The PDK used here is IHP SG13G2 with a modified .lib file: the timing, capacitance and power values were changed, while the .lef, .gds and wire RC files are unchanged. All results below are for the modified .lib, and differ from what the original PDK gives.

<file path="config.mk">
export PLATFORM = ihp-sg13g2
export DESIGN_NAME = xsimintf_hex_rx
export DESIGN_NICKNAME = d
export VERILOG_FILES = /design/src/rtl/xsimintf_hex_rx.sv
export SDC_FILE = /design/constraint.sdc
export NUM_CORES = 1
export LEC_CHECK = 0
export BUFFER_PORTS_ARGS = -buffer_cell sg13g2_buf_2
export CAP_MARGIN = 20
export CORE_MARGIN = 22
export CORE_UTILIZATION = 50
export DETAILED_ROUTE_END_ITERATION = 8
export GPL_ROUTABILITY_DRIVEN = 0
export HOLD_SLACK_MARGIN = 0.05
export LIB_FILES = /design/modified/sg13g2_stdcell_typ_1p20V_25C.lib
export PLACE_DENSITY = 0.85
export SKIP_LAST_GASP = 1
export SLEW_MARGIN = 20
export SYNTH_ARGS = -nofsm -noshare
export SYNTH_HDL_FRONTEND = slang
export SYNTH_SLANG_ARGS = --single-unit
</file>
<file path="constraint.sdc">
create_clock -name clk -period 3 [get_ports clk]
set_input_delay 0.45 -clock clk [delete_from_list [all_inputs] [get_ports clk]]
set_output_delay 0.45 -clock clk [all_outputs]
set_load 0.01 [all_outputs]
</file>
<file path="src/rtl/xsimintf_hex_rx.sv">
// ASCII hex frame parser: turns "fafafafa\n"-style text frames into
// WIDTH-bit words on a valid/ready output, with overflow and error flags.
module xsimintf_hex_rx #(
    parameter int WIDTH      = 32,
    parameter int MAX_DIGITS = WIDTH / 4
) (
    input  logic             clk,
    input  logic             rst,
    input  logic [7:0]       in_data,
    input  logic             in_valid,
    output logic             in_ready,
    output logic [WIDTH-1:0] out_data,
    output logic             out_valid,
    input  logic             out_ready,
    output logic             out_ovf,
    output logic             err,
    output logic [15:0]      frame_cnt
);

    localparam int NW = $clog2(MAX_DIGITS + 2);
    localparam logic [NW-1:0] L_MAX = NW'(MAX_DIGITS);

    typedef enum logic [1:0] {
        S_IDLE,
        S_DIGITS,
        S_EMIT,
        S_SKIP
    } state_t;

    state_t           r_state;
    logic [WIDTH-1:0] r_acc;
    logic [NW-1:0]    r_ndig;
    logic [WIDTH-1:0] r_out_data;
    logic             r_out_valid;
    logic             r_out_ovf;
    logic             r_err;
    logic [15:0]      r_frame_cnt;

    logic             w_fire;
    logic             w_hex;
    logic             w_term;
    logic             w_ws;
    logic             w_bad;
    logic [3:0]       w_nib;

    always_comb begin
        w_hex = 1'b0;
        w_nib = 4'd0;
        if (in_data >= 8'h30 && in_data <= 8'h39) begin
            w_hex = 1'b1;
            w_nib = in_data[3:0];
        end else if ((in_data >= 8'h61 && in_data <= 8'h66) ||
                     (in_data >= 8'h41 && in_data <= 8'h46)) begin
            // low nibble of 'a'/'A' is 1, so add 9 to reach 10
            w_hex = 1'b1;
            w_nib = in_data[3:0] + 4'd9;
        end
    end

    assign w_term = (in_data == 8'h0A) || (in_data == 8'h2C);
    assign w_ws   = (in_data == 8'h20) || (in_data == 8'h09) ||
                    (in_data == 8'h0D);
    assign w_bad  = !(w_hex || w_term || w_ws);

    assign in_ready = (r_state != S_EMIT);
    assign w_fire   = in_valid && in_ready;

    always_ff @(posedge clk) begin
        if (rst) begin
            r_state     <= S_IDLE;
            r_acc       <= '0;
            r_ndig      <= '0;
            r_out_data  <= '0;
            r_out_valid <= 1'b0;
            r_out_ovf   <= 1'b0;
            r_err       <= 1'b0;
            r_frame_cnt <= 16'd0;
        end else begin
            r_err <= 1'b0;
            unique case (r_state)
                S_IDLE: begin
                    if (w_fire && w_hex) begin
                        r_acc   <= {{(WIDTH-4){1'b0}}, w_nib};
                        r_ndig  <= NW'(1);
                        r_state <= S_DIGITS;
                    end else if (w_fire && w_bad) begin
                        r_err   <= 1'b1;
                        r_state <= S_SKIP;
                    end
                end
                S_DIGITS: begin
                    if (w_fire && w_hex) begin
                        r_acc <= {r_acc[WIDTH-5:0], w_nib};
                        if (r_ndig <= L_MAX)
                            r_ndig <= r_ndig + NW'(1);
                    end else if (w_fire && (w_term || w_ws)) begin
                        r_out_data  <= r_acc;
                        r_out_ovf   <= (r_ndig > L_MAX);
                        r_out_valid <= 1'b1;
                        r_state     <= S_EMIT;
                    end else if (w_fire && w_bad) begin
                        r_err   <= 1'b1;
                        r_state <= S_SKIP;
                    end
                end
                S_EMIT: begin
                    if (out_ready) begin
                        r_out_valid <= 1'b0;
                        r_frame_cnt <= r_frame_cnt + 16'd1;
                        r_state     <= S_IDLE;
                    end
                end
                S_SKIP: begin
                    if (w_fire && w_term)
                        r_state <= S_IDLE;
                end
                default: r_state <= S_IDLE;
            endcase
        end
    end

    assign out_data  = r_out_data;
    assign out_valid = r_out_valid;
    assign out_ovf   = r_out_ovf;
    assign err       = r_err;
    assign frame_cnt = r_frame_cnt;

endmodule

</file>
<file path="ihp-sg13g2_excerpts/config.mk">
# Excerpt of ihp-sg13g2/config.mk
# A value set with ?= is a default, which the design's own settings replace.
export DONT_USE_CELLS += \
sg13g2_lgcp_1 \
sg13g2_sighold \
sg13g2_slgcp_1 \
sg13g2_dfrbp_2
export MIN_ROUTING_LAYER    ?= Metal2
export MAX_ROUTING_LAYER    ?= Metal5
</file>
<file path="ihp-sg13g2_excerpts/tech.lef">
# Excerpt of ihp-sg13g2/lef/sg13g2_tech.lef
LAYER Metal1
  TYPE ROUTING ;
  DIRECTION HORIZONTAL ;
  PITCH 0.42 ;
  WIDTH 0.16 ;
END Metal1
LAYER Metal2
  TYPE ROUTING ;
  DIRECTION VERTICAL ;
  PITCH 0.48 ;
  WIDTH 0.20 ;
END Metal2
LAYER Metal3
  TYPE ROUTING ;
  DIRECTION HORIZONTAL ;
  PITCH 0.42 ;
  WIDTH 0.20 ;
END Metal3
LAYER Metal4
  TYPE ROUTING ;
  DIRECTION VERTICAL ;
  PITCH 0.48 ;
  WIDTH 0.20 ;
END Metal4
LAYER Metal5
  TYPE ROUTING ;
  DIRECTION HORIZONTAL ;
  PITCH 0.42 ;
  WIDTH 0.20 ;
END Metal5
# Excerpt of ihp-sg13g2/lef/sg13g2_stdcell.lef
SITE CoreSite
  CLASS CORE ;
  SIZE 0.48 BY 3.78 ;
END CoreSite
</file>
<file path="ihp-sg13g2_excerpts/setRC.tcl">
# Excerpt of ihp-sg13g2/setRC.tcl
# Resistance in kohm and capacitance in pF, per um of wire. Final timing uses extracted values instead.
set_layer_rc -layer Metal2 -resistance 2.53519E-03 -capacitance 1.69121E-04
set_layer_rc -layer Metal3 -resistance 1.54329E-03 -capacitance 1.82832E-04
set_layer_rc -layer Metal4 -resistance 6.31424E-04 -capacitance 1.66454E-04
set_layer_rc -layer Metal5 -resistance 6.84051E-04 -capacitance 8.57431E-05
set_wire_rc -signal -resistance 2.07259E-03 -capacitance 1.73072E-04
set_wire_rc -clock -resistance 2.48603E-03 -capacitance 1.44812E-04
</file>
<file path="ihp-sg13g2_excerpts/modified/cells.lib">
/* modified .lib: these are not the original PDK's values */
/* An excerpt, not the whole library; the values are the modified ones that the flow read. Cells:
   for some kinds of gate, the type with the most total area after synthesis of the first run. Some
   cells of the worst setup path after synthesis of the first run are included. Delay tables are
   given for some arcs of that path, cut to the rows and columns near its slews and loads. Of an
   arc's conditions, only those that set its delay on the path are kept. Further tables are
   examples, with their first few index points only. Everything else is left out. */
/* /design/modified/sg13g2_stdcell_typ_1p20V_25C.lib (modified) */
library (sg13g2_stdcell_typ_1p20V_25C) {
  delay_model : table_lookup;
  capacitive_load_unit (1,pf);
  leakage_power_unit : "1pW";
  time_unit : "1ns";
  voltage_unit : "1V";
  nom_voltage : 1.2;
  power_lut_template (POWER_7x7ds1) {
    variable_1 : input_transition_time;
    variable_2 : total_output_net_capacitance;
  }
  lu_table_template (TIMING_DELAY_7x7ds1) {
    variable_1 : input_net_transition;
    variable_2 : total_output_net_capacitance;
  }
  power_lut_template (passive_POWER_7x1ds1) {
    variable_1 : input_transition_time;
  }
  cell (sg13g2_a21oi_1) {
    area : 9.072;
    cell_leakage_power : 44.646;
    pin (Y) {
      direction : "output";
      function : "!((A1*A2)+B1)";
      max_capacitance : 0.3;
      timing () {
        related_pin : "A1";
        timing_sense : negative_unate;
        timing_type : combinational;
        cell_rise (TIMING_DELAY_7x7ds1) {
          index_1 ("0.0186, 0.0966, 0.174");
          index_2 ("0.001, 0.0234");
          values ( \
            "0.0534776, 0.203721", \
            "0.0828185, 0.240725", \
            "0.0988797, 0.271835" \
          );
        }
      }
      internal_power () {
        related_pin : "B1";
        rise_power (POWER_7x7ds1) {
          index_1 ("0.0186, 0.0966");
          index_2 ("0.001, 0.0234");
          values ( \
            "0.00207249, 0.002486", \
            "0.00201756, 0.00225601" \
          );
        }
      }
    }
    pin (A1) {
      direction : "input";
      capacitance : 0.00298378;
    }
    pin (A2) {
      direction : "input";
      capacitance : 0.003019;
    }
    pin (B1) {
      direction : "input";
      capacitance : 0.00284951;
    }
  }
  cell (sg13g2_and2_1) {
    area : 9.072;
    cell_leakage_power : 72.9333;
    pin (X) {
      direction : "output";
      function : "(A*B)";
      max_capacitance : 0.3;
    }
    pin (A) {
      direction : "input";
      capacitance : 0.00340703;
    }
    pin (B) {
      direction : "input";
      capacitance : 0.0033984;
    }
  }
  cell (sg13g2_and4_1) {
    area : 14.5152;
    pin (X) {
      direction : "output";
      function : "(A*B*C*D)";
      max_capacitance : 0.3;
      timing () {
        related_pin : "D";
        timing_sense : positive_unate;
        timing_type : combinational;
        cell_rise (TIMING_DELAY_7x7ds1) {
          index_1 ("0.3294, 0.6408, 1.263");
          index_2 ("0.001, 0.0234");
          values ( \
            "0.221904, 0.30976", \
            "0.269516, 0.362265", \
            "0.331816, 0.43815" \
          );
        }
      }
    }
    pin (A) {
      direction : "input";
      capacitance : 0.00317549;
    }
    pin (B) {
      direction : "input";
      capacitance : 0.00334436;
    }
    pin (C) {
      direction : "input";
      capacitance : 0.00333819;
    }
    pin (D) {
      direction : "input";
      capacitance : 0.00334886;
    }
  }
  cell (sg13g2_buf_1) {
    area : 7.2576;
    cell_leakage_power : 45.23;
    pin (X) {
      direction : "output";
      function : "A";
      max_capacitance : 0.3;
    }
    pin (A) {
      direction : "input";
      capacitance : 0.00294241;
    }
  }
  cell (sg13g2_buf_8) {
    area : 23.5872;
    pin (X) {
      direction : "output";
      function : "A";
      max_capacitance : 2.4;
      timing () {
        related_pin : "A";
        timing_sense : positive_unate;
        timing_type : combinational;
        cell_rise (TIMING_DELAY_7x7ds1) {
          index_1 ("0.0186, 0.0966, 0.174");
          index_2 ("0.001, 0.1872, 0.312");
          values ( \
            "0.0575465, 0.132572, 0.177755", \
            "0.0964889, 0.172726, 0.217755", \
            "0.121824, 0.200084, 0.245016" \
          );
        }
      }
    }
    pin (A) {
      direction : "input";
      capacitance : 0.0111355;
    }
  }
  cell (sg13g2_dfrbpq_1) {
    area : 48.9888;
    cell_leakage_power : 316.52;
    pin (Q) {
      direction : "output";
      function : "IQ";
      max_capacitance : 0.3;
      timing () {
        related_pin : "CLK";
        timing_sense : non_unate;
        timing_type : rising_edge;
        cell_rise (TIMING_DELAY_7x7ds1) {
          index_1 ("0.0186, 0.0966");
          index_2 ("0.001, 0.0234, 0.039");
          values ( \
            "0.281362, 0.398801, 0.47677", \
            "0.348989, 0.467464, 0.545641" \
          );
        }
      }
    }
    pin (CLK) {
      direction : "input";
      capacitance : 0.00246502;
      internal_power () {
        rise_power (passive_POWER_7x1ds1) {
          index_1 ("0.0186, 0.0966");
          values ( \
            "0.0079537, 0.00767556" \
          );
        }
      }
    }
    pin (D) {
      direction : "input";
      capacitance : 0.00126346;
    }
    pin (RESET_B) {
      direction : "input";
      capacitance : 0.00452713;
    }
    ff (IQ,IQN) {
      clear : "RESET_B'";
      clocked_on : "CLK";
      next_state : "D";
    }
  }
  cell (sg13g2_inv_1) {
    area : 5.4432;
    cell_leakage_power : 37.8019;
    pin (Y) {
      direction : "output";
      function : "!(A)";
      max_capacitance : 0.3;
      timing () {
        related_pin : "A";
        timing_sense : negative_unate;
        timing_type : combinational;
        cell_rise (TIMING_DELAY_7x7ds1) {
          index_1 ("0.0186, 0.0966");
          index_2 ("0.001, 0.0234, 0.039");
          values ( \
            "0.0355769, 0.146872, 0.221677", \
            "0.0689118, 0.220366, 0.298152" \
          );
        }
      }
    }
    pin (A) {
      direction : "input";
      capacitance : 0.00298215;
    }
  }
  cell (sg13g2_mux2_1) {
    area : 18.144;
    cell_leakage_power : 93.6088;
    pin (X) {
      direction : "output";
      function : "(!S*A0)+(S*A1)";
      max_capacitance : 0.3;
      timing () {
        related_pin : "A0";
        timing_sense : positive_unate;
        timing_type : combinational;
        cell_rise (TIMING_DELAY_7x7ds1) {
          index_1 ("0.0186, 0.0966");
          index_2 ("0.001, 0.0234, 0.039");
          values ( \
            "0.0987584, 0.187037, 0.242526", \
            "0.143152, 0.231846, 0.287456" \
          );
        }
      }
    }
    pin (A0) {
      direction : "input";
      capacitance : 0.00247469;
    }
    pin (A1) {
      direction : "input";
      capacitance : 0.0025673;
    }
    pin (S) {
      direction : "input";
      capacitance : 0.00449478;
    }
  }
  cell (sg13g2_nand2_1) {
    area : 7.2576;
    cell_leakage_power : 55.247;
    pin (Y) {
      direction : "output";
      function : "!(A*B)";
      max_capacitance : 0.3;
      internal_power () {
        related_pin : "B";
        rise_power (POWER_7x7ds1) {
          index_1 ("0.0186, 0.0966, 0.174");
          index_2 ("0.001, 0.0234, 0.039");
          values ( \
            "0.00203324, 0.00218702, 0.0021613", \
            "0.00187423, 0.00204513, 0.00205055", \
            "0.00199549, 0.00198085, 0.00201953" \
          );
        }
      }
    }
    pin (A) {
      direction : "input";
      capacitance : 0.00378057;
    }
    pin (B) {
      direction : "input";
      capacitance : 0.00390134;
    }
  }
  cell (sg13g2_nand3b_1) {
    area : 12.7008;
    pin (Y) {
      direction : "output";
      function : "!(!A_N*B*C)";
      max_capacitance : 0.3;
      timing () {
        related_pin : "B";
        timing_sense : negative_unate;
        timing_type : combinational;
        cell_fall (TIMING_DELAY_7x7ds1) {
          index_1 ("0.174, 0.3294");
          index_2 ("0.001, 0.0234, 0.039");
          values ( \
            "0.176429, 0.462672, 0.634603", \
            "0.218317, 0.559296, 0.744259" \
          );
        }
      }
    }
    pin (A_N) {
      direction : "input";
      capacitance : 0.00291155;
    }
    pin (B) {
      direction : "input";
      capacitance : 0.00389475;
    }
    pin (C) {
      direction : "input";
      capacitance : 0.00391669;
    }
  }
  cell (sg13g2_nor2_1) {
    area : 7.2576;
    cell_leakage_power : 29.8525;
    pin (Y) {
      direction : "output";
      function : "!(A+B)";
      max_capacitance : 0.3;
    }
    pin (A) {
      direction : "input";
      capacitance : 0.00316231;
    }
    pin (B) {
      direction : "input";
      capacitance : 0.00303582;
    }
  }
  cell (sg13g2_nor2_2) {
    area : 10.8864;
    pin (Y) {
      direction : "output";
      function : "!(A+B)";
      max_capacitance : 0.3;
      timing () {
        related_pin : "B";
        timing_sense : negative_unate;
        timing_type : combinational;
        cell_rise (TIMING_DELAY_7x7ds1) {
          index_1 ("0.0966, 0.174, 0.3294");
          index_2 ("0.001, 0.0234");
          values ( \
            "0.0897577, 0.231841", \
            "0.108134, 0.281207", \
            "0.133619, 0.356695" \
          );
        }
      }
    }
    pin (A) {
      direction : "input";
      capacitance : 0.00603545;
    }
    pin (B) {
      direction : "input";
      capacitance : 0.00582849;
    }
  }
  cell (sg13g2_o21ai_1) {
    area : 9.072;
    cell_leakage_power : 72.1848;
    pin (Y) {
      direction : "output";
      function : "!((A1+A2)*B1)";
      max_capacitance : 0.3;
      timing () {
        related_pin : "A1";
        timing_sense : negative_unate;
        timing_type : combinational;
        cell_rise (TIMING_DELAY_7x7ds1) {
          index_1 ("0.0186, 0.0966, 0.174");
          index_2 ("0.001, 0.0234");
          values ( \
            "0.100262, 0.33544", \
            "0.143022, 0.384048", \
            "0.170826, 0.425647" \
          );
        }
      }
    }
    pin (A1) {
      direction : "input";
      capacitance : 0.00357384;
    }
    pin (A2) {
      direction : "input";
      capacitance : 0.00354104;
    }
    pin (B1) {
      direction : "input";
      capacitance : 0.00340221;
    }
  }
  cell (sg13g2_or4_1) {
    area : 14.5152;
    cell_leakage_power : 49.6436;
    pin (X) {
      direction : "output";
      function : "(A+B+C+D)";
      max_capacitance : 0.3;
      timing () {
        related_pin : "A";
        timing_sense : positive_unate;
        timing_type : combinational;
        cell_rise (TIMING_DELAY_7x7ds1) {
          index_1 ("0.0186, 0.0966, 0.174");
          index_2 ("0.001, 0.0234");
          values ( \
            "0.0776825, 0.15777", \
            "0.127224, 0.207136", \
            "0.161459, 0.24279" \
          );
        }
      }
    }
    pin (A) {
      direction : "input";
      capacitance : 0.00287251;
    }
    pin (B) {
      direction : "input";
      capacitance : 0.00277184;
    }
    pin (C) {
      direction : "input";
      capacitance : 0.00273547;
    }
    pin (D) {
      direction : "input";
      capacitance : 0.00264434;
    }
  }
  cell (sg13g2_tiehi) {
    area : 7.2576;
    cell_leakage_power : 27.2911;
    pin (L_HI) {
      direction : "output";
      function : "1";
    }
  }
  cell (sg13g2_xor2_1) {
    area : 14.5152;
    cell_leakage_power : 107.194;
    pin (X) {
      direction : "output";
      function : "(A^B)";
      max_capacitance : 0.3;
      timing () {
        related_pin : "B";
        timing_sense : positive_unate;
        timing_type : combinational;
        when : "!A";
        cell_fall (TIMING_DELAY_7x7ds1) {
          index_1 ("0.174, 0.3294");
          index_2 ("0.001, 0.0234, 0.039");
          values ( \
            "0.16946, 0.250645, 0.296259", \
            "0.20773, 0.292877, 0.338578" \
          );
        }
      }
    }
    pin (A) {
      direction : "input";
      capacitance : 0.00511329;
    }
    pin (B) {
      direction : "input";
      capacitance : 0.00457069;
    }
  }
}
</file>
The following results are with the modified .lib, not the original.
# The excerpt's cells in the synthesized netlist of the first run
# synth_cell_usage
lib_cell	count	area_um2
dfrbpq_1	89	4360.0
nand2_1	110	798.3
a21oi_1	72	653.2
nor2_1	30	217.7
buf_1	24	174.2
xor2_1	11	159.7
nand3b_1	4	50.8
and2_1	5	45.4
o21ai_1	5	45.4
mux2_1	2	36.3
and4_1	2	29.0
buf_8	1	23.6
inv_1	4	21.8
nor2_2	2	21.8
or4_1	1	14.5
tiehi	1	7.3
types not in the excerpt (14)	87	879.8
all cells	450	7538.7

# Slew, load and delay along the worst setup path after synthesis of the first run
# No wires, ideal clock.
# synth_launch
kind	reg2reg
launch_clk_at_ns	0.0000
# synth_path_arcs
lib_cell	pins	edge_in_out	in_slew_ns	fanout	output_load_pF	cell_delay_ns
dfrbpq_1	CLK->Q	rise->rise	0.0000	9	0.0303	0.4167
nand3b_1	B->Y	rise->fall	0.2350	3	0.0136	0.3654
nor4_2	C->Y	fall->rise	0.2854	4	0.0161	0.4312
and4_1	D->X	rise->rise	0.3808	1	0.0113	0.2706
buf_8	A->X	rise->rise	0.0753	8	0.0326	0.0988
nand4_1	D->Y	rise->fall	0.0330	1	0.0045	0.2081
xor2_1	B->X	fall->fall	0.2138	1	0.0057	0.1964
nor2_2	B->Y	fall->rise	0.1094	1	0.0012	0.0945
# synth_path_end
t_arrival_ns	2.0818
t_required_ns	2.7615
slack_ns	0.6798

The following results are with the modified .lib, not the original.
==> results of run 1 <==
==> registers in the layout, summed over array words and instances, names as in the netlist <==
| name | count |
|---|---|
| r_state | 2 |
| out_valid | 1 |
| r_ndig | 4 |
| err | 1 |
| frame_cnt | 16 |
| out_data | 32 |
| out_ovf | 1 |
| r_acc | 32 |
==> logic make-up after synthesis <==
family / share of synthesized area
other: 0.000963
and+or+nand+nor: 0.241
buffers and inverters: 0.0363
muxes: 0.00481
xor gates and xnor gates: 0.0327
AOI/OAI and AO/OA: 0.105
DFF: 0.578
==> where the power goes <==
group | switching (W) | internal [W]
clock network | 0.000299 | 0.000302
registers | 0.00000308 | 0.00116
logic | 0.0000629 | 0.0000192
total | 0.000365 | 0.00148
==> per-layer routing <==
metal   vias to the layer above  routed length (um)  part of all wire  global-route usage
Metal1                     1857                   -                 -                   -
Metal2                     1538                7950              0.59               0.187
Metal3                       80                5260              0.39              0.0943
Metal4                        0                 365             0.027             0.00178
Metal5                        -                   0                 0                   0
==> per-stage QoR <==
| step | cell area [um2] | power (W) | util |
|---|---|---|---|
| 3_5_place_dp | 8850 | 0.00125 | 0.598 |
| 2_1_floorplan | 8180 | 0.00123 | - |
| 3_3_place_gp | 8850 | 0.00125 | 0.598 |
| 6_report | 9290 | 0.00185 | 0.628 |
| 5_1_grt | 9290 | 0.00191 | 0.628 |
| 4_1_cts | 9290 | 0.00186 | 0.628 |
==> cells in the final DEF (no fill, tap or decap), types with 5 or more instances in the layout <==
master,n
o21ai_1,5
buf_1,46
nand3_1,37
nor2_1,30
buf_8,17
and2_1,5
buf_2,65
xnor2_1,6
nor2b_1,9
xor2_1,11
nor3_1,6
nand2_1,110
a21oi_1,72
tiehi,89
dfrbpq_1,89
==> path summary, 6_finish.rpt <==
path | end | depth (start not counted) | start
max reg2reg | frame_cnt[15] | 6 | r_state[0]
min reg2reg | out_data[29] | 2 | r_acc[29]
min | frame_cnt[11] | 2 | rst
max | frame_cnt[15] | 6 | r_state[0]
==> final cells by class <==
class | count | area, um2 | share of cell area
Clock buffer | 24 | 443 | 0.0476
Inverter | 4 | 21.8 | 0.00234
Multi-Input combinational cell | 325 | 2900 | 0.312
Sequential cell | 89 | 4360 | 0.469
Tie cell | 89 | 646 | 0.0695
Timing Repair Buffer | 107 | 925 | 0.0996
==> cell usage after synthesis <==
cell	number	share of area
nor4_1	3	0.0043
buf_2	6	0.0072
a22oi_1	4	0.0058
mux2_1	2	0.0048
nand3b_1	4	0.0067
dfrbpq_1	89	0.58
nor2_2	2	0.0029
a221oi_1	1	0.0019
nor4_2	1	0.0029
nor2b_1	9	0.011
and2_1	5	0.0060
nand2b_1	4	0.0048
buf_1	24	0.023
nand2_1	110	0.11
nor2_1	30	0.029
a21oi_1	72	0.087
buf_8	1	0.0031
nor3_1	6	0.0072
o21ai_1	5	0.0060
xnor2_1	6	0.012
inv_1	4	0.0029
and4_1	2	0.0039
nand2_2	1	0.0014
nand4_1	4	0.0058
nand3_1	37	0.045
xor2_1	11	0.021
and3_1	2	0.0034
or4_1	1	0.0019
tiehi	1	0.00096
a21o_1	3	0.0051
==> worst max-delay path, stage by stage, from the launching register on <==
cell and delay [ps]:
dfrbpq_1 370, nand3b_1 370, nor4_2 490, and4_1 380
nand4_1 290, xor2_1 210, nor2_2 130
==> key figures, run 1 <==
Detailed routing
  • Via count: around 3500
  • ANT nets after route: 0
  • Drt pass-1 iters: 4
  • Vias per Instance: roughly 5.4
  • DRC: 0
  • DRT Wirelength: 13600 um
  • Avg WL per Cell: approximately 21 um
  • DRT iter0 DRCs: 281

Die
  • FP Rows: 32
  • CORE AREA: between 10000 and 15000 um2
  • Die height: 167 um
  • Die area: roughly 28000 um2
  • Tapcells: 0
  • Initial Util: 0.509
  • DIE WIDTH: 167 um
  • # IOs: between 60 and 70

CTS
  • Clock Latency Late Sink: between 300 and 400 ps
  • CTS sink cnt: 89
  • Cts hold-fix bufs: 0
  • CTS Buffer Depth: 2
  • H-tree Lvls: 4
  • Num CTS Buffers: 17
  • Post-cts sizing count: 0
  • CTS tree: done
  • Postcts setup bufs: 0
  • Root Buffer: buf_4
  • Clock-pin slew on the worst setup and hold paths: roughly 40 ps

STA
  • Final min period: between 2000 and 2500 ps
  • Final period util: 0.828
  • Slew Limit Headroom: 0.801
  • Final setup TNS: 0 ps
  • Hold Fails Final Rpt: 0
  • Fmax: a little over 0.4 GHz
  • Post-route setup slack: about 510 ps
  • Max Slew Vio Count: 0
  • Worst-Margin Slew: ~500 ps
  • Final setup violation count: 0
  • Clock skew: around 6 ps
  • Max-fanout violation count: 1
  • RSZ-0062 raised after global routing: no
  • Smallest hold slack: roughly 300 ps

GRT
  • Total congestion overflow: 0
  • Initial antenna violation count: 0
  • First-pass GRT wire length: ~22000 um
  • Vias in the first global route: about 3600
  • GRT Resource Usage Total: 0.0678
  • Largest net degree at the start of global routing: 17

Setup path
  • Worst setup EP type: flip-flop
  • Setup CP Type: reg -> reg
  • CP required: between 3000 and 4000 ps
  • Crit path arrival time: between 2000 and 3000 ps
  • Worst Setup Start Kind: flip-flop
  • FF-to-FF setup slack: around 500 ps
  • Crit Path Max Fanout: 8

Hold path
  • HP Class: in -> reg

Layout
  • Number of diodes: 0
  • Non-Filler Instances: ~640
  • Share of cells above drive strength 1: 0.139
  • Filler cell count: around 780
  • P&R area growth vs syn: 23.3%
  • Fin nets: around 650

Synthesis
  • Ys Warns: 1
  • Synth Area per Inst: roughly 17 um2
  • Synth Cell Area: about 7500 um2
  • Seq/Total Area, Yosys: 0.578
  • Yosys cell types: 30
  • Cell count after synthesis: between 400 and 500
  • #FFs+latches synth: 89

Pwr
  • PD cells: 199 nW/um2
  • Total leakage power: 186 nW
  • Worst VDD drop: 3310 uV

Place
  • Setup slack at placement: slightly below 400 ps
  • Dpl cells: between 600 and 700
  • Post-DP HPWL: 10700 um
  • PortBufs: 63

Flow run
  • Max-Cap Viols: 0

Outcome
  • Outcome: finished, violations left
  • Failing checks: max-fanout violations
Note: power is estimated with default switching activity, not from simulation.
==> run 2, diff against run 1 <==
--- a/config.mk
+++ b/config.mk
@@ -13,7 +13,7 @@
 export GPL_ROUTABILITY_DRIVEN = 0
 export HOLD_SLACK_MARGIN = 0.05
 export LIB_FILES = /design/modified/sg13g2_stdcell_typ_1p20V_25C.lib
-export PLACE_DENSITY = 0.85
+export PLACE_DENSITY = 0.88
 export SKIP_LAST_GASP = 1
 export SLEW_MARGIN = 20
 export SYNTH_ARGS = -nofsm -noshare
==> constraint.sdc (replaced) <==
create_clock -name clk -period 2.1 [get_ports clk]
set_input_delay 0.315 -clock clk [delete_from_list [all_inputs] [get_ports clk]]
set_output_delay 0.315 -clock clk [all_outputs]
set_load 0.01 [all_outputs]
The following results are with the modified .lib, not the original.
==> key figures, run 2 (same netlist as run 1, synthesis figures left out) <==
Outcome
  • Outcome: finished, violations left
  • Failing checks: max-fanout violations, negative setup slack

Place
  • Post-DP HPWL: 11200 um (+4.6%)
  • PortBufs: 63 (unchanged)
  • Dpl cell area: 9110 um2 (+2.9%)

CTS
  • H-tree Lvls: 4 (unchanged)
  • CTS sink cnt: 89 (unchanged)
  • Num CTS Buffers: 17 (unchanged)
  • Root Buffer: buf_4
  • CTS tree: done
  • CTS Buffer Depth: 2 (unchanged)
  • Clock Latency Late Sink: 390 ps (about the same)
  • Cts hold-fix bufs: 0 (unchanged)
  • Clock-pin slew on the worst setup and hold paths: 40 ps (about the same)

Layout
  • Share of cells above drive strength 1: 0.175 (+0.0357)
  • Design area: 9670 um2 (+4.0%)
  • P&R area growth vs syn: 28.3%
  • Number of diodes: 0 (unchanged)
  • Most frequent cells in the layout: 108 x nand2_1, 89 x tiehi, 86 x dfrbpq_1, 73 x buf_2, 72 x a21oi_1
  • Fin nets: 668 (+3.6%)
  • Most common cell after layout, fill and taps aside: nand2_1

Setup path
  • CP Cell Sequence: nand3b_1, nor4_2, and4_2, buf_1, nand2_1, xor2_1, nor2_1
  • Crit Path Max Fanout: 4 (-4)
  • CP max-delay cell: nor4_2
  • Crit path max-delay family: simple AND/OR/NAND/NOR gates
  • Worst setup EP type: flip-flop
  • Worst Setup Start Kind: flip-flop
  • CP bufs+invs: 1 (+1)
  • CP max stage delay: 350 ps (-140 ps)
  • Setup CP Type: reg -> reg
  • CP required: 2250 ps (-880 ps)
  • Crit path arrival time: 2290 ps (-330 ps)

STA
  • Post-route setup slack: -44.0 ps (-558 ps)
  • Hold Fails Final Rpt: 0 (unchanged)
  • Final setup TNS: -75.8 ps (-75.8 ps)
  • Max Slew Vio Count: 0 (unchanged)
  • RSZ-0062 raised after global routing: yes
  • Slew Limit Headroom: 0.840 (+0.0388)
  • Final period util: 1.02 (+0.192)
  • Fmax: 0.466 GHz (+16%)
  • Max-fanout violation count: 1 (unchanged)
  • Worst-Margin Slew: 402 ps (-97.2 ps)
  • Final setup violation count: 2 (+2)
  • Final min period: 2140 ps (-342 ps)
  • Clock skew: 7.69 ps (+1.56 ps)

Detailed routing
  • Wl on Metal2: 8670 um (+9.2%)
  • DRT Wirelength: 14600 um (+7.2%)
  • Via count: 3674 (+5.7%)
  • DRT iter0 DRCs: 210 (-25%)
  • Avg WL per Cell: 21.8 um (+2.4%)
  • Routed length on Metal3: 5420 um (+3.0%)
  • Routed wl Metal4: 427 um (+17%)
  • Drt pass-1 iters: 4 (unchanged)
  • DRC: 0 (unchanged)
  • ANT nets after route: 0 (unchanged)
  • Vias per Instance: 5.50 (+0.98%)

GRT
  • First-pass GRT wire length: 23500 um (+5.8%)
  • GRT Resource Usage Total: 0.0724 (+0.00461)
  • Largest net degree at the start of global routing: 17 (unchanged)
  • Vias in the first global route: 3727 (+3.4%)
  • Total congestion overflow: 0 (unchanged)
  • Initial antenna violation count: 0 (unchanged)

Die
  • DIE WIDTH: 167 um (unchanged)
  • FP Rows: 32 (unchanged)
  • Die height: 167 um (unchanged)
  • Die area: 27800 um2 (unchanged)
  • Initial Util: 0.509 (unchanged)
  • # IOs: 64 (unchanged)
  • Tapcells: 0 (unchanged)
  • CORE AREA: 14800 um2 (unchanged)

Pwr
  • PD cells: 278 nW/um2 (+40%)
  • Worst VDD drop: 3700 uV (+12%)
  • Total leakage power: 181 nW (-2.7%)

Hold path
  • HP Class: in -> reg

Flow run
  • Max-Cap Viols: 0 (unchanged)
[run 2: layer usage]
metal	track usage	vias up	part of all wire
Metal3	0.0949	81	0.37
Metal5	0	-	0.0019
Metal2	0.207	1664	0.60
Metal1	-	1923	-
Metal4	0.00210	6	0.029
[run 2: timing repair]
item | 4_1_cts | 5_1_grt
endpoints found under the setup margin | 3 | 17
setup buffers | 2 | 3
resized for setup | 1 | 8
hold endpoints to repair | 0 | 0
pin swaps | 2 | 6
[run 2: cell type report]
| class | count | area, um2 |
|---|---|---|
| Multi-Input combinational cell | 325 | 2920 |
| Fill cell | 725 | 5140 |
| Clock buffer | 31 | 494 |
| Timing Repair Buffer | 130 | 1220 |
| Sequential cell | 89 | 4370 |
| Tie cell | 89 | 646 |
| Inverter | 4 | 21.8 |
[run 2: path summary, 6_finish.rpt]
check / start / end / slack [ps] / depth (start not counted)
worst max register to register: r_state[0] / frame_cnt[9] / -40 / 7
worst max-delay path: r_state[0] / frame_cnt[9] / -40 / 7
worst min-delay path: rst / out_data[22] / 160 / 2
worst min register to register: out_data[1] / out_data[1] / 540 / 2
[run 2: worst reg2reg max path, stage delays in order (launching register included)]
cell	delay (ps)
dfrbpq_2	330
nand3b_1	320
nor4_2	350
and4_2	290
buf_1	160
nand2_1	170
xor2_1	180
nor2_1	110
[run 2: where the power goes]
group / switching (W) / total (W) / internal (W)
clock: 0.000445 / 0.000903 / 0.000458
combinational: 0.0000963 / 0.000129 / 0.0000327
sequential: 0.00000318 / 0.00166 / 0.00166
total: 0.000544 / 0.00269 / 0.00215
[run 2: metrics by stage]
step,instances,hold slack [ps],power [W],setup slack [ps],utilization
2_1_floorplan,538,504,0.00175,-127,-
3_3_place_gp,632,522,0.00179,-36.8,0.615
3_5_place_dp,632,525,0.00180,-251,0.615
4_1_cts,665,149,0.00271,-3.28,0.650
5_1_grt,668,150,0.00279,-183,0.653
6_report,668,157,0.00269,-44.0,0.653
==> run 3, diff against run 2 <==
--- a/config.mk
+++ b/config.mk
@@ -14,6 +14,7 @@
 export HOLD_SLACK_MARGIN = 0.05
 export LIB_FILES = /design/modified/sg13g2_stdcell_typ_1p20V_25C.lib
 export PLACE_DENSITY = 0.88
+export RECOVER_POWER = 100
 export SKIP_LAST_GASP = 1
 export SLEW_MARGIN = 20
 export SYNTH_ARGS = -nofsm -noshare
The following results are with the modified .lib, not the original.
==> key figures, run 3 (same netlist as run 1, synthesis figures left out) <==
Layout
  • P&R area growth vs syn: 27.1%
  • Share of cells above drive strength 1: 0.102 (-0.0734)
  • Design area: 9580 um2 (-0.92%)
  • Most common cell after layout, fill and taps aside: nand2_1
  • Fin nets: 668 (unchanged)
  • Core Util, Final: 0.647 (-0.00600)
  • Number of diodes: 0 (unchanged)
  • Most frequent cells in the layout: 108 x nand2_1, 106 x buf_1, 89 x tiehi, 86 x dfrbpq_1, 72 x a21oi_1
  • Non-Filler Instances: 668 (unchanged)

STA
  • Max Slew Vio Count: 0 (unchanged)
  • Worst-Margin Slew: 402 ps (-0.294 ps)
  • Final setup violation count: 2 (unchanged)
  • Clock skew: 8.23 ps (+0.537 ps)
  • Slew Limit Headroom: 0.840 (about the same)
  • Max-fanout violation count: 1 (unchanged)
  • Hold Fails Final Rpt: 0 (unchanged)
  • Final period util: 1.02 (about the same)
  • Final min period: 2140 ps (+0.443 ps)
  • Post-route setup slack: -44.4 ps (-0.443 ps)
  • Fmax: 0.466 GHz (about the same)
  • Final setup TNS: -84.8 ps (-9.01 ps)
  • RSZ-0062 raised after global routing: yes

Setup path
  • CP bufs+invs: 1 (unchanged)
  • CP Cell Sequence: nand3b_1, nor4_2, and4_2, buf_1, nand2_1, xor2_1, nor2_1
  • CP required: 2250 ps (about the same)
  • CP max stage delay: 350 ps (about the same)
  • Worst setup EP type: flip-flop
  • Setup CP Type: reg -> reg
  • Crit path max-delay family: simple AND/OR/NAND/NOR gates
  • CP max-delay cell: nor4_2
  • Crit path arrival time: 2290 ps (about the same)
  • Worst Setup Start Kind: flip-flop
  • Crit Path Max Fanout: 4 (unchanged)

Pwr
  • Total leakage power: 180 nW (-0.37%)
  • Worst VDD drop: 4000 uV (+8.2%)
  • PD cells: 281 nW/um2 (+0.99%)

Detailed routing
  • Highest routed layer: Metal5
  • Routed wl Metal4: 516 um (+21%)
  • Wl on Metal2: 8540 um (-1.5%)
  • Drt pass-1 iters: 4 (unchanged)
  • DRC: 0 (unchanged)
  • Routed length on Metal3: 5400 um (-0.31%)
  • DRT iter0 DRCs: 196 (-6.7%)
  • Vias per Instance: 5.49 (-0.11%)
  • Via count: 3670 (-0.11%)
  • DRT Wirelength: 14500 um (-0.58%)
  • Avg WL per Cell: 21.7 um (-0.58%)
  • ANT nets after route: 0 (unchanged)

GRT
  • Total congestion overflow: 0 (unchanged)
  • Vias in the first global route: 3727 (unchanged)
  • First-pass GRT wire length: 23500 um (unchanged)
  • Largest net degree at the start of global routing: 17 (unchanged)
  • GRT Resource Usage Total: 0.0724 (unchanged)
  • Initial antenna violation count: 0 (unchanged)

Place
  • Dpl cells: 632 (unchanged)
  • Dpl cell area: 9110 um2 (unchanged)
  • PortBufs: 63 (unchanged)
  • Post-DP HPWL: 11200 um (unchanged)
  • Setup slack at placement: -251 ps (unchanged)

Outcome
  • Failing checks: max-fanout violations, negative setup slack
  • Outcome: finished, violations left

Die
  • # IOs: 64 (unchanged)
  • Initial Util: 0.509 (unchanged)
  • Die height: 167 um (unchanged)
  • CORE AREA: 14800 um2 (unchanged)
  • Die area: 27800 um2 (unchanged)
  • FP Rows: 32 (unchanged)
  • DIE WIDTH: 167 um (unchanged)
  • Tapcells: 0 (unchanged)

CTS
  • CTS tree: done
  • H-tree Lvls: 4 (unchanged)
  • Clock Latency Late Sink: 390 ps (about the same)
  • CTS Buffer Depth: 2 (unchanged)
  • CTS sink cnt: 89 (unchanged)
  • Clock-pin slew on the worst setup and hold paths: 40 ps (about the same)
  • Root Buffer: buf_4
  • Cts hold-fix bufs: 0 (unchanged)
  • Num CTS Buffers: 17 (unchanged)

Flow run
  • Max-Cap Viols: 0 (unchanged)

Hold path
  • HP Class: in -> reg
-- run 3: changes by cell type in the layout (fill, tap and decap cells not counted) --
cell	change
buf_1	+49
buf_2	-49
-- run 3: where the power goes --
| part | internal, W | total [W] | switching [W] |
|---|---|---|---|
| clock network | 0.000458 | 0.000905 | 0.000447 |
| logic | 0.0000323 | 0.000129 | 0.0000965 |
| registers | 0.00166 | 0.00166 | 0.00000313 |
-- run 3: layout make-up --
type	count	area (um2)
repair buffers	130	1130
tie cells	89	646
flip-flops and latches	89	4370
inverters	4	21.8
fillers	757	5230
multi-input cells	325	2920
clock buffers	31	494
-- run 3: per-layer routing --
metal / up-vias / track usage
Metal1: 1925 / -
Metal2: 1659 / 0.207
Metal3: 84 / 0.0949
Metal4: 2 / 0.00210
Metal5: - / 0
-- run 3: final timing paths --
kind	from	end	slack (ps)	cells after the start
max reg2reg	r_state[0]	frame_cnt[9]	-40	7
max	r_state[0]	frame_cnt[9]	-40	7
min reg2reg	out_data[29]	out_data[29]	540	2
min	rst	out_data[22]	160	2
-- run 3: stage by stage --
stage	power (W)	hold slack, ps
6_report	0.00269	164
3_5_place_dp	0.00180	525
2_1_floorplan	0.00175	504
3_3_place_gp	0.00179	522
5_1_grt	0.00279	150
4_1_cts	0.00271	149
-- run 3: what timing repair did --
action | in CTS | in global routing
resized for setup | 1 | 8
setup endpoints to repair | 3 | 17
setup buffers | 2 | 3
pin swaps | 2 | 6
